### src/rtl/dual_ram_loader_pkg.sv
// Shared types and constants for the dual-bank RAM loader.
package loader_pkg;

    typedef enum logic [1:0] {
        S_IDLE,
        S_LOAD,
        S_FLUSH,
        S_DONE
    } state_t;

    localparam int DEF_DATA_W  = 8;
    localparam int DEF_ADDR_W  = 9;
    localparam int DEF_CHK_W   = 16;

    localparam int BANK_DEPTH  = 512;
    localparam int TOTAL_BYTES = 2 * BANK_DEPTH;

endpackage

### src/rtl/dual_ram_loader_if.sv
// Stream-in / RAM-write-out bundle of the dual-bank loader.
interface dual_ram_loader_if
    import loader_pkg::*;
#(
    parameter int DATA_W = DEF_DATA_W,
    parameter int ADDR_W = DEF_ADDR_W,
    parameter int CHK_W  = DEF_CHK_W
);
    logic              START_I;
    logic [DATA_W-1:0] DATA_I;
    logic              VALID_I;
    logic              READY_O;
    logic [ADDR_W-1:0] WRITE_ADDRESS_A_O;
    logic [ADDR_W-1:0] WRITE_ADDRESS_B_O;
    logic [DATA_W-1:0] WRITE_DATA_A_O;
    logic [DATA_W-1:0] WRITE_DATA_B_O;
    logic [1:0]        WRITE_ENABLE_A_O;
    logic [1:0]        WRITE_ENABLE_B_O;
    logic [ADDR_W+1:0] BYTE_COUNT_O;
    logic              DONE_O;
    logic [CHK_W-1:0]  CHECKSUM_O;

    // Upstream producer / downstream observer side.
    modport master (
        output START_I, DATA_I, VALID_I,
        input  READY_O, WRITE_ADDRESS_A_O, WRITE_ADDRESS_B_O,
        input  WRITE_DATA_A_O, WRITE_DATA_B_O,
        input  WRITE_ENABLE_A_O, WRITE_ENABLE_B_O,
        input  BYTE_COUNT_O, DONE_O, CHECKSUM_O
    );

    // Loader side.
    modport slave (
        input  START_I, DATA_I, VALID_I,
        output READY_O, WRITE_ADDRESS_A_O, WRITE_ADDRESS_B_O,
        output WRITE_DATA_A_O, WRITE_DATA_B_O,
        output WRITE_ENABLE_A_O, WRITE_ENABLE_B_O,
        output BYTE_COUNT_O, DONE_O, CHECKSUM_O
    );

endinterface

### src/rtl/dual_ram_loader_pair_packer.sv
// Pairs consecutive stream bytes: latches even bytes, emits one registered
// dual-port write (even addr on A, odd addr on B) per odd byte.
module pair_packer
    import loader_pkg::*;
#(
    parameter int DATA_W = DEF_DATA_W,
    parameter int ADDR_W = DEF_ADDR_W
)(
    input  logic              clk,
    input  logic              rst,
    input  logic              vld_p0,
    input  logic [DATA_W-1:0] data_p0,
    input  logic [ADDR_W:0]   idx_p0,
    output logic              vld_p1,
    output logic              bank_p1,
    output logic [ADDR_W-1:0] addr_a_p1,
    output logic [ADDR_W-1:0] addr_b_p1,
    output logic [DATA_W-1:0] data_a_p1,
    output logic [DATA_W-1:0] data_b_p1
);

    logic [DATA_W-1:0] hold_p0;
    logic              odd_p0;

    assign odd_p0 = idx_p0[0];

    // p0 -> p1: even byte parks in hold_p0, odd byte launches the pair write
    always_ff @(posedge clk or posedge rst) begin
        if (rst) begin
            hold_p0   <= '0;
            vld_p1    <= 1'b0;
            bank_p1   <= 1'b0;
            addr_a_p1 <= '0;
            addr_b_p1 <= '0;
            data_a_p1 <= '0;
            data_b_p1 <= '0;
        end else begin
            vld_p1 <= vld_p0 && odd_p0;
            if (vld_p0 && !odd_p0) begin
                hold_p0 <= data_p0;
            end
            if (vld_p0 && odd_p0) begin
                bank_p1   <= idx_p0[ADDR_W];
                addr_a_p1 <= {idx_p0[ADDR_W-1:1], 1'b0};
                addr_b_p1 <= idx_p0[ADDR_W-1:0];
                data_a_p1 <= hold_p0;
                data_b_p1 <= data_p0;
            end
        end
    end

endmodule

### src/rtl/dual_ram_loader.sv
// Fills two 512x8 dual-port RAM banks from a byte stream, two bytes per write.
// Optional running checksum of accepted bytes: define LOADER_CHECKSUM_EN.
module dual_ram_loader
    import loader_pkg::*;
#(
    parameter int DATA_W = DEF_DATA_W,
    parameter int ADDR_W = DEF_ADDR_W,
    parameter int CHK_W  = DEF_CHK_W
)(
    input  logic CLOCK_I,
    input  logic RESET_I,
    dual_ram_loader_if.slave bus
);

    localparam int                CNT_W    = ADDR_W + 2;
    localparam logic [CNT_W-1:0]  CNT_MAX  = CNT_W'(TOTAL_BYTES);
    localparam logic [CNT_W-1:0]  LAST_IDX = CNT_W'(TOTAL_BYTES - 1);

    function automatic logic [CNT_W-1:0] sat_inc(input logic [CNT_W-1:0] c);
        return (c >= CNT_MAX) ? CNT_MAX : c + CNT_W'(1);
    endfunction

    state_t             state;
    logic               ready_r;
    logic               done_r;
    logic [CNT_W-1:0]   count_r;
    logic               vld_p0;

    logic               vld_p1;
    logic               bank_p1;
    logic [ADDR_W-1:0]  addr_a_p1;
    logic [ADDR_W-1:0]  addr_b_p1;
    logic [DATA_W-1:0]  data_a_p1;
    logic [DATA_W-1:0]  data_b_p1;
    logic [1:0]         we_p1;

    assign vld_p0 = bus.VALID_I && ready_r;

    // Control FSM: ready/done are registered so they never glitch.
    always_ff @(posedge CLOCK_I or posedge RESET_I) begin
        if (RESET_I) begin
            state   <= S_IDLE;
            ready_r <= 1'b0;
            done_r  <= 1'b0;
            count_r <= '0;
        end else begin
            case (state)
                S_IDLE: begin
                    if (bus.START_I) begin
                        state   <= S_LOAD;
                        ready_r <= 1'b1;
                        count_r <= '0;
                    end
                end
                S_LOAD: begin
                    if (vld_p0) begin
                        count_r <= sat_inc(count_r);
                        if (count_r == LAST_IDX) begin
                            state   <= S_FLUSH;
                            ready_r <= 1'b0;
                        end
                    end
                end
                S_FLUSH: begin
                    state  <= S_DONE;
                    done_r <= 1'b1;
                end
                S_DONE: begin
                    if (bus.START_I) begin
                        state   <= S_LOAD;
                        ready_r <= 1'b1;
                        done_r  <= 1'b0;
                        count_r <= '0;
                    end
                end
                default: begin
                    state   <= S_IDLE;
                    ready_r <= 1'b0;
                    done_r  <= 1'b0;
                end
            endcase
        end
    end

    pair_packer #(
        .DATA_W (DATA_W),
        .ADDR_W (ADDR_W)
    ) u_pair_packer (
        .clk       (CLOCK_I),
        .rst       (RESET_I),
        .vld_p0    (vld_p0),
        .data_p0   (bus.DATA_I),
        .idx_p0    (count_r[ADDR_W:0]),
        .vld_p1    (vld_p1),
        .bank_p1   (bank_p1),
        .addr_a_p1 (addr_a_p1),
        .addr_b_p1 (addr_b_p1),
        .data_a_p1 (data_a_p1),
        .data_b_p1 (data_b_p1)
    );

    // Bank decode is a pure AND of packer flops, so enables stay glitch-free.
    assign we_p1 = {vld_p1 & bank_p1, vld_p1 & ~bank_p1};

    assign bus.READY_O           = ready_r;
    assign bus.DONE_O            = done_r;
    assign bus.BYTE_COUNT_O      = count_r;
    assign bus.WRITE_ENABLE_A_O  = we_p1;
    assign bus.WRITE_ENABLE_B_O  = we_p1;
    assign bus.WRITE_ADDRESS_A_O = addr_a_p1;
    assign bus.WRITE_ADDRESS_B_O = addr_b_p1;
    assign bus.WRITE_DATA_A_O    = data_a_p1;
    assign bus.WRITE_DATA_B_O    = data_b_p1;

`ifdef LOADER_CHECKSUM_EN
    logic             start_p0;
    logic [CHK_W-1:0] sum_r;

    function automatic logic [CHK_W-1:0] wrap_add(input logic [CHK_W-1:0] s,
                                                   input logic [DATA_W-1:0] d);
        return s + CHK_W'(d);
    endfunction

    assign start_p0 = bus.START_I && ((state == S_IDLE) || (state == S_DONE));

    always_ff @(posedge CLOCK_I or posedge RESET_I) begin
        if (RESET_I) begin
            sum_r <= '0;
        end else if (start_p0) begin
            sum_r <= '0;
        end else if (vld_p0) begin
            sum_r <= wrap_add(sum_r, bus.DATA_I);
        end
    end

    assign bus.CHECKSUM_O = sum_r;
`else
    assign bus.CHECKSUM_O = {CHK_W{1'b0}};
`endif

endmodule

### src/flat_wrapper.sv
// flat-port wrapper written by rule: the top's interface ports become plain ports
module dual_ram_loader_flat import loader_pkg::*;
#(
    parameter int DATA_W = DEF_DATA_W,
    parameter int ADDR_W = DEF_ADDR_W,
    parameter int CHK_W  = DEF_CHK_W
)
  (CLOCK_I, RESET_I, bus_START_I, bus_DATA_I, bus_VALID_I, bus_READY_O, bus_WRITE_ADDRESS_A_O, bus_WRITE_ADDRESS_B_O, bus_WRITE_DATA_A_O, bus_WRITE_DATA_B_O, bus_WRITE_ENABLE_A_O, bus_WRITE_ENABLE_B_O, bus_BYTE_COUNT_O, bus_DONE_O, bus_CHECKSUM_O);
  dual_ram_loader_if #(.DATA_W(DATA_W), .ADDR_W(ADDR_W), .CHK_W(CHK_W)) bus_i ();
  input  logic CLOCK_I;
  input  logic RESET_I;
  input wire logic [$bits(bus_i.START_I)-1:0] bus_START_I;
  input wire logic [$bits(bus_i.DATA_I)-1:0] bus_DATA_I;
  input wire logic [$bits(bus_i.VALID_I)-1:0] bus_VALID_I;
  output wire logic [$bits(bus_i.READY_O)-1:0] bus_READY_O;
  output wire logic [$bits(bus_i.WRITE_ADDRESS_A_O)-1:0] bus_WRITE_ADDRESS_A_O;
  output wire logic [$bits(bus_i.WRITE_ADDRESS_B_O)-1:0] bus_WRITE_ADDRESS_B_O;
  output wire logic [$bits(bus_i.WRITE_DATA_A_O)-1:0] bus_WRITE_DATA_A_O;
  output wire logic [$bits(bus_i.WRITE_DATA_B_O)-1:0] bus_WRITE_DATA_B_O;
  output wire logic [$bits(bus_i.WRITE_ENABLE_A_O)-1:0] bus_WRITE_ENABLE_A_O;
  output wire logic [$bits(bus_i.WRITE_ENABLE_B_O)-1:0] bus_WRITE_ENABLE_B_O;
  output wire logic [$bits(bus_i.BYTE_COUNT_O)-1:0] bus_BYTE_COUNT_O;
  output wire logic [$bits(bus_i.DONE_O)-1:0] bus_DONE_O;
  output wire logic [$bits(bus_i.CHECKSUM_O)-1:0] bus_CHECKSUM_O;
  assign bus_i.START_I = bus_START_I;
  assign bus_i.DATA_I = bus_DATA_I;
  assign bus_i.VALID_I = bus_VALID_I;
  assign bus_READY_O = bus_i.READY_O;
  assign bus_WRITE_ADDRESS_A_O = bus_i.WRITE_ADDRESS_A_O;
  assign bus_WRITE_ADDRESS_B_O = bus_i.WRITE_ADDRESS_B_O;
  assign bus_WRITE_DATA_A_O = bus_i.WRITE_DATA_A_O;
  assign bus_WRITE_DATA_B_O = bus_i.WRITE_DATA_B_O;
  assign bus_WRITE_ENABLE_A_O = bus_i.WRITE_ENABLE_A_O;
  assign bus_WRITE_ENABLE_B_O = bus_i.WRITE_ENABLE_B_O;
  assign bus_BYTE_COUNT_O = bus_i.BYTE_COUNT_O;
  assign bus_DONE_O = bus_i.DONE_O;
  assign bus_CHECKSUM_O = bus_i.CHECKSUM_O;
  dual_ram_loader #(.DATA_W(DATA_W), .ADDR_W(ADDR_W), .CHK_W(CHK_W)) u_core (.CLOCK_I(CLOCK_I), .RESET_I(RESET_I), .bus(bus_i));
endmodule
### config.mk
export PLATFORM = ihp-sg13g2
export DESIGN_NAME = dual_ram_loader_flat
export DESIGN_NICKNAME = d
export VERILOG_FILES = /design/src/rtl/dual_ram_loader_pkg.sv /design/src/rtl/dual_ram_loader_if.sv /design/src/rtl/dual_ram_loader_pair_packer.sv /design/src/rtl/dual_ram_loader.sv /design/src/flat_wrapper.sv
export SDC_FILE = /design/constraint.sdc
export NUM_CORES = 1
export LEC_CHECK = 0
export BUFFER_PORTS_ARGS = -buffer_cell sg13g2_buf_2
export CAP_MARGIN = 20
export CORE_UTILIZATION = 46
export CTS_CLUSTER_SIZE = 6
export DETAILED_ROUTE_END_ITERATION = 7
export PLACE_DENSITY = 0.77
export SLEW_MARGIN = 20
export SYNTH_ARGS = -nofsm -noshare
export SYNTH_HDL_FRONTEND = slang
export SYNTH_SLANG_ARGS = --single-unit
### constraint.sdc
create_clock -name CLOCK_I -period 1.16 [get_ports CLOCK_I]
set_input_delay 0.174 -clock CLOCK_I [delete_from_list [all_inputs] [get_ports CLOCK_I]]
set_output_delay 0.174 -clock CLOCK_I [all_outputs]
set_load 0.005 [all_outputs]
==> out/metrics.yaml, run 1 <==
run_status:
  status: "finished clean"
sta:
  fin_crit_sh: 0.8827
  grt_setup_unrepaired: "false"
  tns_ns: 0
  fin_crit_ns: 1.024
  fanout_violations: 0
  tightest_slew_ns: 0.2290
  setup_viol: 0
  max_clock_freq_mhz: 976.6
  finalHoldViolCount: 0
  slew_viol_final: 0
  clock-skew-final_ns: 0.005532
  slew_headroom: 0.9087
min_path:
  hold_path.class: "input pin to flip-flop"
  worstHoldStart: "bus_DATA_I[3]"
  hold_depth: 2
  min_to: "u_core.u_pair_packer.data_b_p1[3]$_DFFE_PP0P_"
cells_and_area:
  layout.nets: 296
  layout-drive-gt1-share: 0.3056
  layoutNonFillerInstCount: 288
  synthToLayoutAreaGrowth_pct: 19.34
  final_cell_area_sq_um: 4881
  antenna_cells: 0
  nFillCells: 455
floorplanning:
  std_cell_rows: 24
  core_sq_um: 8491
  die_area_sq_um: 16720
  tap_cells: 0
  initial_core_util: 0.4816
  ioPinCount: 79
  die_y_microns: 129.3
  die_x_microns: 129.3
critical_path:
  r2r_cells: 5
  cp_max_fo: 6
  rr_startpoint: "u_core.bus.BYTE_COUNT_O[0]$_DFFE_PP0P_"
  reg2reg_to: "u_core.bus.BYTE_COUNT_O[4]$_DFFE_PP0P_"
  end_kind: "flip-flop"
  worstSetupPathType: "flip-flop to flip-flop"
  rrSetupSlack_ns: 0.14
  worstPathArrival_ns: 1.13
  cp-start-kind: "flip-flop"
  worst_ep_required_time_ns: 1.27
drt:
  routed_wl_microns: 7485
  ant_nets: 0
  drt-wirelength-per-cell_microns: 25.99
  vias_per_cell: 5.573
  drtPass1Iterations: 4
  vias: 1605
  drtIter0Drc: 67
  drc: 0
logic_synthesis:
  synth_area_leader_cell: "dfrbpq_1"
  synthCells: 205
  syn_area_per_cell_sq_um: 19.95
  synth_cell_types: 26
  synth_area_leaders: "dfrbpq_1 60%, mux2_1 12%, buf_1 5.1%"
  syn_area_sq_um: 4090
  ys_ff_latch: 50
  ys_seq_area_frac: 0.5990
  yosysTopAreaCellShare: 0.5990
  yosysWarnings: 1
cts:
  cts_tree: "built"
  clock_sinks: 50
  cts.repair.resized: 0
  clkTransAtPathRegs_ns: 0.05
  numCtsBuffers: 9
  clk_latency_ns: 0.24
  clockBufferDepth: 2
  cts-root-buf: "buf_4"
  cts_setup_buffers: 0
  htreeDepth: 3
  hold_buffers: 0
pwr:
  ir_worst_vdd_uv: 7229
  p_leak_nw: 253.2
  power_density_nw_per_um2: 1171
grt:
  track_usage: 0.06511
  grt_pass1_wl_microns: 11570
  antenna_found_initial: 0
  grt_pass1_vias: 1710
  overflow: 0
  grt_max_degree: 9
place:
  placed_area_sq_um: 4717
  place_congestion: 0.5043
  hpwlAfterDp_microns: 6072
  dp.cells: 273
  port_buffers: 61
job:
  maxCapViolCount: 0
critical path, stage by stage (launching register included):
cell	delay (ns)
dfrbpq_1	0.24
nand3_1	0.13
buf_1	0.16
nor4_2	0.19
nand3_1	0.13
o21ai_1	0.05
flip-flops by register name (all words and copies together) (netlist names), 2 cells and up:
| name | flops |
|---|---|
| u_core.u_pair_packer.addr_b_p1 | 9 |
| u_core.u_pair_packer.hold_p0 | 8 |
| u_core.u_pair_packer.data_b_p1 | 8 |
| u_core.state | 2 |
| u_core.u_pair_packer.data_a_p1 | 8 |
| u_core.bus.BYTE_COUNT_O | 11 |
how the worst max path moves through the flow:
stage,from,to,slack (ns)
after global placement,u_core.bus.BYTE_COUNT_O[0]$_DFFE_PP0P_,u_core.bus.BYTE_COUNT_O[6]$_DFFE_PP0P_,0.19
after CTS,u_core.bus.BYTE_COUNT_O[0]$_DFFE_PP0P_,u_core.bus.BYTE_COUNT_O[4]$_DFFE_PP0P_,0.16
after global routing,u_core.bus.BYTE_COUNT_O[0]$_DFFE_PP0P_,u_core.bus.BYTE_COUNT_O[4]$_DFFE_PP0P_,0.05
after detailed placement,bus_VALID_I,u_core.u_pair_packer.addr_b_p1[3]$_DFFE_PP0P_,0.16
after floorplan,u_core.bus.BYTE_COUNT_O[0]$_DFFE_PP0P_,u_core.bus.BYTE_COUNT_O[10]$_DFFE_PP0P_,0.21
final,u_core.bus.BYTE_COUNT_O[0]$_DFFE_PP0P_,u_core.bus.BYTE_COUNT_O[4]$_DFFE_PP0P_,0.14
kinds of logic (layout without fill, tap and decap cells):
family | after synthesis | count (layout) | synth area share
muxes | 28 | 28 | 0.1242
AOI/OAI and AO/OA | 27 | 27 | 0.06386
xor gates and xnor gates | 1 | 1 | 0.003549
DFF | 50 | 50 | 0.5990
buffers and inverters | 43 | 110 | 0.07631
and+or+nand+nor | 55 | 55 | 0.1313
other | 1 | 17 | 0.001775
report_power, final:
group | internal, W | switching (W) | total [W]
clock network | 0.000301 | 0.000369 | 0.000670
registers | 0.00325 | 0.000289 | 0.00354
logic | 0.000857 | 0.000654 | 0.00151
Yosys cell counts:
cell and n:
nand2_2 1, a21o_1 3, nand4_1 3, nand2b_1 2, mux2_1 28, nor2_2 3
buf_2 2, dfrbpq_1 50, nand2_1 16, nor4_2 2, inv_1 11, nor3_2 2
o21ai_1 15, a21oi_1 6, nor3_1 4, a22oi_1 3, xnor2_1 1, nand3_1 7
or2_1 3, nor2_1 2, buf_1 29, buf_8 1, and2_1 3, nand3b_1 5
tielo 1, nor2b_1 2
cell type report:
| type | count | area [sq um] | area share |
|---|---|---|---|
| tie cells | 17 | 123.4 | 0.02528 |
| multi-input cells | 111 | 1321 | 0.2706 |
| repair buffers | 84 | 762.0 | 0.1561 |
| inverters | 11 | 61.69 | 0.01264 |
| clock inverters | 6 | 32.66 | 0.006691 |
| flip-flops and latches | 50 | 2449 | 0.5019 |
| clock buffers | 9 | 130.6 | 0.02677 |
layer usage:
layer	part of all wire	track usage	wire length, microns	vias up
Metal1	-	-	-	863
Metal2	0.52	0.1590	3897	718
Metal3	0.47	0.1072	3507	24
Metal4	0.011	0	81	0
Metal5	0	0	0	-
through the flow:
stage / utilization / hold slack [ns] / worst slack [ns] / power (W)
after floorplan: - / 0.2709 / 0.2078 / 0.004365
after global placement: 0.5556 / 0.2801 / 0.1935 / 0.005064
after detailed placement: 0.5556 / 0.2755 / 0.1586 / 0.005111
after CTS: 0.5748 / 0.1237 / 0.1609 / 0.005786
after global routing: 0.5748 / 0.1015 / 0.04717 / 0.006062
final: 0.5748 / 0.1352 / 0.1360 / 0.005717
layout by cell type (no fill, tap or decap):
master    synthesis  final
or2_1             3      3
a21o_1            3      3
nor2b_1           2      2
nand2b_1          2      2
nor3_2            2      2
buf_1            29     14
inv_1            11     16
nand3_1           7      7
nor4_2            2      2
nand2_2           1      1
inv_2             0      1
dfrbpq_1         50     50
nor2_1            2      2
nand2_1          16     16
buf_8             1      1
buf_2             2     67
xnor2_1           1      1
and2_1            3      3
mux2_1           28     28
nand4_1           3      3
buf_4             0     11
nor2_2            3      3
o21ai_1          15     15
nor3_1            4      4
a21oi_1           6      6
a22oi_1           3      3
tielo             1     17
nand3b_1          5      5
Note: power is estimated with default switching activity, not from simulation.
==> run 2, diff against run 1 <==
Settings changed: CORE_ASPECT_RATIO from default to 0.7, CORE_UTILIZATION 46 to 47, PLACE_DENSITY 0.77 to 0.78, SYNTH_HIERARCHICAL from default to 1.
==> run 2 against run 1 <==
Net effect:
- register-to-register slack got worse by 0.07 ns
- wire length fell by 1.2%
- sequential share of layout area is 0.32 points higher
- non-clock buffer count shrank 6
- die area rose by 2.1%
- area after synthesis up 4.3%
- worst setup slack worse by 0.074 ns
- fmax decreased by 6.8%
- total power decreased by 21%
- hold slack better by 0.0042 ns
- largest power group unchanged
==> out/metrics.yaml, run 2 <==
floorplanning:
  die_y_microns: 114.7  # -11%
  core_sq_um: 8564  # +0.85%
  tap_cells: 0  # unchanged
  initial_core_util: 0.4979  # +0.01626
  die_x_microns: 148.8  # +15%
  die_area_sq_um: 17070  # +2.1%
  std_cell_rows: 20  # -17%
  ioPinCount: 79  # unchanged
pwr:
  power_density_nw_per_um2: 931.6  # -20%
  ir_worst_vdd_uv: 8419  # +16%
  p_leak_nw: 257.7  # +1.8%
critical_path:
  cp_common_cell: "o21ai_1"
  worst_ep_required_time_ns: 1.28  # about the same
  path_cells: "nor2b_2 > a22oi_1 > buf_1 > o21ai_1 > o21ai_1"
  worstPathArrival_ns: 1.21  # +0.08 ns
  reg2reg_to: "u_core/bus.BYTE_COUNT_O[1]$_DFFE_PP0P_"
  crit_slowest_cell: "dfrbpq_1"
  rr_startpoint: "u_core/state[0]$_DFFE_PP0P_"
  r2r_cells: 5  # unchanged
  cp_max_fo: 7  # +1
  rrSetupSlack_ns: 0.06  # -0.07 ns
  slowest_delay_ns: 0.26  # +0.02 ns
  worstSetupPathType: "flip-flop to flip-flop"
  cp-start-kind: "flip-flop"
  end_kind: "flip-flop"
grt:
  overflow: 0  # unchanged
  grt_pass1_vias: 1770  # +3.5%
  antenna_found_initial: 0  # unchanged
  track_usage: 0.06136  # -0.003751
  grt_max_degree: 9  # unchanged
  grt_pass1_wl_microns: 11470  # -0.87%
cts:
  clk_latency_ns: 0.23  # about the same
  clock_sinks: 50  # unchanged
  cts_tree: "built"
  cts.repair.resized: 0  # unchanged
  cts_setup_buffers: 0  # unchanged
  cts-root-buf: "buf_4"
  clkTransAtPathRegs_ns: 0.05  # about the same
  hold_buffers: 0  # unchanged
  clockBufferDepth: 2  # unchanged
  numCtsBuffers: 9  # unchanged
  htreeDepth: 3  # unchanged
job:
  maxCapViolCount: 0  # unchanged
sta:
  finalHoldViolCount: 0  # unchanged
  grt_setup_unrepaired: "false"
  slew_headroom: 0.9020  # -0.006634
  setup_viol: 0  # unchanged
  fin_crit_ns: 1.098  # +0.07423 ns
  fanout_violations: 0  # unchanged
  whs_ns: 0.1394  # +0.004199 ns
  fin_crit_sh: 0.9467  # +0.06399
  tns_ns: 0  # unchanged
  tightest_slew_ns: 0.2456  # +0.01663 ns
  clock-skew-final_ns: 0.004998  # -0.0005342 ns
  slew_viol_final: 0  # unchanged
  max_clock_freq_mhz: 910.6  # -6.8%
cells_and_area:
  largest_reg_flops: 11  # unchanged
  mostFrequentLayoutCells: "62 x buf_2, 50 x dfrbpq_1, 26 x mux2_1"
  layout-drive-gt1-share: 0.3094  # +0.003797
  antenna_cells: 0  # unchanged
  layoutNonFillerInstCount: 278  # -3.5%
  layout.nets: 286  # -3.4%
  final_util: 0.5663  # -0.008472
  mostFrequentLayoutCell: "buf_2"
  nFillCells: 469  # +3.1%
  final_cell_area_sq_um: 4850  # -0.63%
  synthToLayoutAreaGrowth_pct: 13.74
drt:
  drc: 0  # unchanged
  drtIter0Drc: 78  # +16%
  ant_nets: 0  # unchanged
  drt-wirelength-per-cell_microns: 26.61  # +2.4%
  wl_metal4_microns: 76  # -6.2%
  vias_per_cell: 5.716  # +2.6%
  vias: 1589  # -1.0%
  wl_metal3_microns: 3504  # about the same
  routed_wl_microns: 7397  # -1.2%
  drt-metal2-wl_microns: 3816  # -2.1%
  drtPass1Iterations: 4  # unchanged
place:
  hpwlAfterDp_microns: 5783  # -4.8%
  port_buffers: 61  # unchanged
  place_congestion: 0.5231  # +3.7%
  placed_area_sq_um: 4687  # -0.65%
  dp.cells: 263  # -3.7%
logic_synthesis:
  yosysWarnings: 5  # +4
  ys_ff_latch: 50  # unchanged
  syn_area_sq_um: 4264  # +4.3%
  synthCells: 204  # -0.49%
  syn_area_per_cell_sq_um: 20.90  # +4.8%
  ys.flop_type: "dfrbpq_1"
  yosysTopAreaCellShare: 0.5745  # -0.02447
  synth_area_leader_cell: "dfrbpq_1"
  yosysMostFrequentCell: "dfrbpq_1"
  ys_seq_area_frac: 0.5745  # -0.02447
  synth_cell_types: 32  # +23%
  synthTopCellsByCount: "50 x dfrbpq_1, 27 x buf_1, 26 x mux2_1, 14 x nand2_1"
  synth_area_leaders: "dfrbpq_1 57%, mux2_1 11%, buf_1 4.6%"
min_path:
  hold_path.class: "input pin to flip-flop"
  hold_depth: 2  # unchanged
  min_to: "u_core/u_pair_packer/data_b_p1[6]$_DFFE_PP0P_"
  worstHoldStart: "bus_DATA_I[6]"
run_status:
  status: "finished clean"
-- run 2: cells by family after synthesis --
family,after synthesis,share of synthesized area
multiplexers,33,0.1434
flip-flops,50,0.5745
buffers and inverters,41,0.09617
other,2,0.003404
XOR/XNOR,1,0.003404
AND/OR/NAND/NOR,56,0.1268
AO/OA/AOI/OAI,21,0.05232
-- run 2: layout make-up --
type                       count  area, sq um  area share
clock inverter                 6        32.66    0.006734
tie                           17        123.4     0.02544
timing repair buffer          78        685.8      0.1414
multi-input combinational    111         1390      0.2866
clock buffer                   9        130.6     0.02694
sequential                    50         2449      0.5051
inverter                       7        38.10    0.007856
-- run 2: critical path, delay by kind of cell, from the launching register on --
family	cells	cell delay (ns)
flip-flops	1	0.26
AND/OR/NAND/NOR	1	0.20
AO/OA/AOI/OAI	3	0.38
buffers and inverters	1	0.15
-- run 2: where the power goes --
group | internal [W] | total (W) | switching (W)
Clock | 0.000301 | 0.000672 | 0.000370
Sequential | 0.00284 | 0.00303 | 0.000187
Combinational | 0.000492 | 0.000819 | 0.000327
Total | 0.00363 | 0.00452 | 0.000884
-- run 2: metal layers --
metal | up-vias | GRT usage | part of all wire
Metal1 | 838 | - | -
Metal2 | 734 | 0.1469 | 0.52
Metal3 | 17 | 0.1040 | 0.47
Metal4 | 0 | 0 | 0.010
Metal5 | - | 0 | 0
-- run 2: worst max path at each step --
stage | startpoint | end | slack [ns] | cells past startpoint
after floorplan | RESET_I | u_core/u_pair_packer/addr_b_p1[0]$_DFFE_PP0P_ | 0.17 | 1
after CTS | u_core/state[0]$_DFFE_PP0P_ | u_core/bus.BYTE_COUNT_O[1]$_DFFE_PP0P_ | 0.1 | 5
after detailed placement | u_core/state[0]$_DFFE_PP0P_ | u_core/bus.BYTE_COUNT_O[2]$_DFFE_PP0P_ | 0.11 | 5
final | u_core/state[0]$_DFFE_PP0P_ | u_core/bus.BYTE_COUNT_O[1]$_DFFE_PP0P_ | 0.06 | 5
after global routing | u_core/state[0]$_DFFE_PP0P_ | u_core/bus.BYTE_COUNT_O[2]$_DFFE_PP0P_ | 0.003 | 5
after global placement | u_core/bus.BYTE_COUNT_O[2]$_DFFE_PP0P_ | u_core/bus.BYTE_COUNT_O[7]$_DFFE_PP0P_ | 0.14 | 4
-- run 2: per-stage QoR --
stage / setup WS (ns) / total power [W]
floorplan: 0.1707 / 0.003499
global placement: 0.1360 / 0.003873
detailed placement: 0.1051 / 0.003892
CTS: 0.09534 / 0.004567
global route: 0.003451 / 0.004736
finish: 0.06181 / 0.004518
==> run 3, diff against run 2 <==
Settings changed: CORE_ASPECT_RATIO 0.7 to 0.8.
==> run 3 against run 2 <==
Net effect:
- register-to-register slack improved by 0.04 ns
- sequential power about the same
- total power is 0.36% higher
- fmax is 3.4% higher
==> out/metrics.yaml, run 3 (synthesized netlist as in run 2, its figures left out) <==
cells_and_area:
  final_cell_area_sq_um: 4937  # +1.8%
  layout.nets: 292  # +2.1%
  layoutNonFillerInstCount: 284  # +2.2%
  synthToLayoutAreaGrowth_pct: 15.79
  mostFrequentLayoutCells: "64 x buf_2, 50 x dfrbpq_1, 26 x mux2_1"
  mostFrequentLayoutCell: "buf_2"
  largest_reg_flops: 11  # unchanged
  antenna_cells: 0  # unchanged
  layout-drive-gt1-share: 0.3204  # +0.01107
place:
  port_buffers: 61  # unchanged
  placed_area_sq_um: 4774  # +1.9%
  hpwlAfterDp_microns: 5882  # +1.7%
  dp.cells: 269  # +2.3%
  place_congestion: 0.5388  # +3.0%
pwr:
  ir_worst_vdd_uv: 9347  # +11%
  total_power_w: 0.004534  # +0.36%
  clkPwrFrac: 0.149  # about the same
  intPower_w: 0.003651  # +0.48%
  seqPwrFrac: 0.666  # -0.004
  power_density_nw_per_um2: 918.4  # -1.4%
  p_leak_nw: 271.4  # +5.3%
  comb_power_share: 0.185  # +0.004
  switching_power_w: 0.0008828  # -0.16%
  switching_share: 0.1947  # -0.001014
sta:
  clock-skew-final_ns: 0.005631  # +0.0006323 ns
  tightest_slew_ns: 0.3353  # +0.08969 ns
  fin_crit_ns: 1.062  # -0.03572 ns
  setup_viol: 0  # unchanged
  slew_viol_final: 0  # unchanged
  finalHoldViolCount: 0  # unchanged
  fin_crit_sh: 0.9159  # -0.03079
  fanout_violations: 0  # unchanged
  slew_headroom: 0.8663  # -0.03577
  max_clock_freq_mhz: 941.2  # +3.4%
  tns_ns: 0  # unchanged
  grt_setup_unrepaired: "false"
drt:
  drt-wirelength-per-cell_microns: 25.93  # -2.5%
  routed_wl_microns: 7364  # -0.45%
  ant_nets: 0  # unchanged
  vias_per_cell: 5.577  # -2.4%
  drc: 0  # unchanged
  wl_metal3_microns: 3656  # +4.3%
  drtIter0Drc: 150  # +92%
  vias: 1584  # -0.31%
  drtPass1Iterations: 7  # +3
  wl_metal4_microns: 126  # +66%
  drt-metal2-wl_microns: 3573  # -6.4%
cts:
  hold_buffers: 0  # unchanged
  clkTransAtPathRegs_ns: 0.05  # about the same
  cts_setup_buffers: 0  # unchanged
  clk_latency_ns: 0.24  # about the same
  clockBufferDepth: 2  # unchanged
  clock_sinks: 50  # unchanged
  htreeDepth: 3  # unchanged
  cts.repair.resized: 0  # unchanged
  cts-root-buf: "buf_4"
  cts_tree: "built"
  numCtsBuffers: 9  # unchanged
run_status:
  status: "finished clean"
critical_path:
  rr_startpoint: "u_core/state[1]$_DFFE_PP0P_"
  cp_top_family: "compound AO/OA/AOI/OAI gates"
  worst_ep_required_time_ns: 1.27  # about the same
  slowest_delay_ns: 0.29  # +0.03 ns
  end_kind: "flip-flop"
  critical_path_buf_inv_count: 1  # unchanged
  path_cells: "xnor2_1 > a22oi_1 > buf_1 > a21oi_1 > o21ai_1"
  worstSetupPathType: "flip-flop to flip-flop"
  crit_slowest_cell: "a22oi_1"
  cp-start-kind: "flip-flop"
  worstPathArrival_ns: 1.17  # -0.04 ns
  crit_start: "u_core/state[1]$_DFFE_PP0P_"
  cp_max_fo: 8  # +1
grt:
  track_usage: 0.06093  # -0.0004237
  grt_pass1_vias: 1730  # -2.3%
  grt_max_degree: 9  # unchanged
  grt_pass1_wl_microns: 11310  # -1.4%
  overflow: 0  # unchanged
  antenna_found_initial: 0  # unchanged
floorplanning:
  std_cell_rows: 22  # +10%
  die_area_sq_um: 17010  # -0.38%
  core_sq_um: 8822  # +3.0%
  initial_core_util: 0.4833  # -0.01454
  tap_cells: 0  # unchanged
  ioPinCount: 79  # unchanged
  die_x_microns: 141.5  # -4.9%
  die_y_microns: 120.2  # +4.8%
job:
  maxCapViolCount: 0  # unchanged
min_path:
  hold_path.class: "input pin to flip-flop"
  worstHoldStart: "bus_DATA_I[2]"
run 3: cell types whose count changed in the layout (fill, tap and decap cells not counted):
cell	before	now
buf_8	0	2
buf_2	62	64
buf_1	15	16
buf_4	10	11
run 3: per-stage QoR:
stage	setup slack [ns]	util	hold slack, ns
3_5_place_dp	0.1115	0.5411	0.2819
5_1_grt	0.02028	0.5596	0.1156
4_1_cts	0.09866	0.5596	0.1225
6_report	0.09753	0.5596	0.1326
3_3_place_gp	0.1471	0.5411	0.2745
2_1_floorplan	0.1707	-	0.2708
run 3: power by group through the flow:
stage | sequential [W] | clock, W | combinational (W)
floorplan | 0.00303 | 0 | 0.000465
global placement | 0.00305 | 0 | 0.000845
detailed placement | 0.00306 | 0 | 0.000858
CTS | 0.00303 | 0.000694 | 0.000860
global route | 0.00307 | 0.000749 | 0.000930
finish | 0.00302 | 0.000678 | 0.000837
run 3: area by class of cell:
cell class	instances	area [sq um]
fillers	484	3885
flip-flops and latches	50	2449
multi-input cells	111	1390
repair buffers	84	772.9
clock buffers	9	130.6
tie cells	17	123.4
inverters	7	38.10
clock inverters	6	32.66
run 3: worst paths after layout:
check / end / slack (ns) / cells after the start
worst max-delay path: u_core/bus.BYTE_COUNT_O[4]$_DFFE_PP0P_ / 0.1 / 5
worst min-delay path: u_core/u_pair_packer/hold_p0[2]$_DFFE_PP0P_ / 0.13 / 2
worst max register to register: u_core/bus.BYTE_COUNT_O[4]$_DFFE_PP0P_ / 0.1 / 5
worst min register to register: u_core/u_pair_packer/addr_b_p1[0]$_DFFE_PP0P_ / 0.29 / 1
max in group asynchronous: u_core/u_pair_packer/hold_p0[6]$_DFFE_PP0P_ / 0.57 / 3
min in group asynchronous: u_core/u_pair_packer/hold_p0[2]$_DFFE_PP0P_ / 0.30 / 2
run 3: worst reg2reg max path, stage by stage (launching register included):
cell and delay [ns]:
dfrbpq_1 0.24, xnor2_1 0.13, a22oi_1 0.29, buf_1 0.15, a21oi_1 0.04, o21ai_1 0.09
run 3: routing by layer:
layer / track usage / up-vias / share of wire
Metal1: - / 850 / -
Metal4: 0 / 2 / 0.017
Metal2: 0.1372 / 707 / 0.49
Metal5: 0 / - / 0.00095
Metal3: 0.1094 / 25 / 0.50
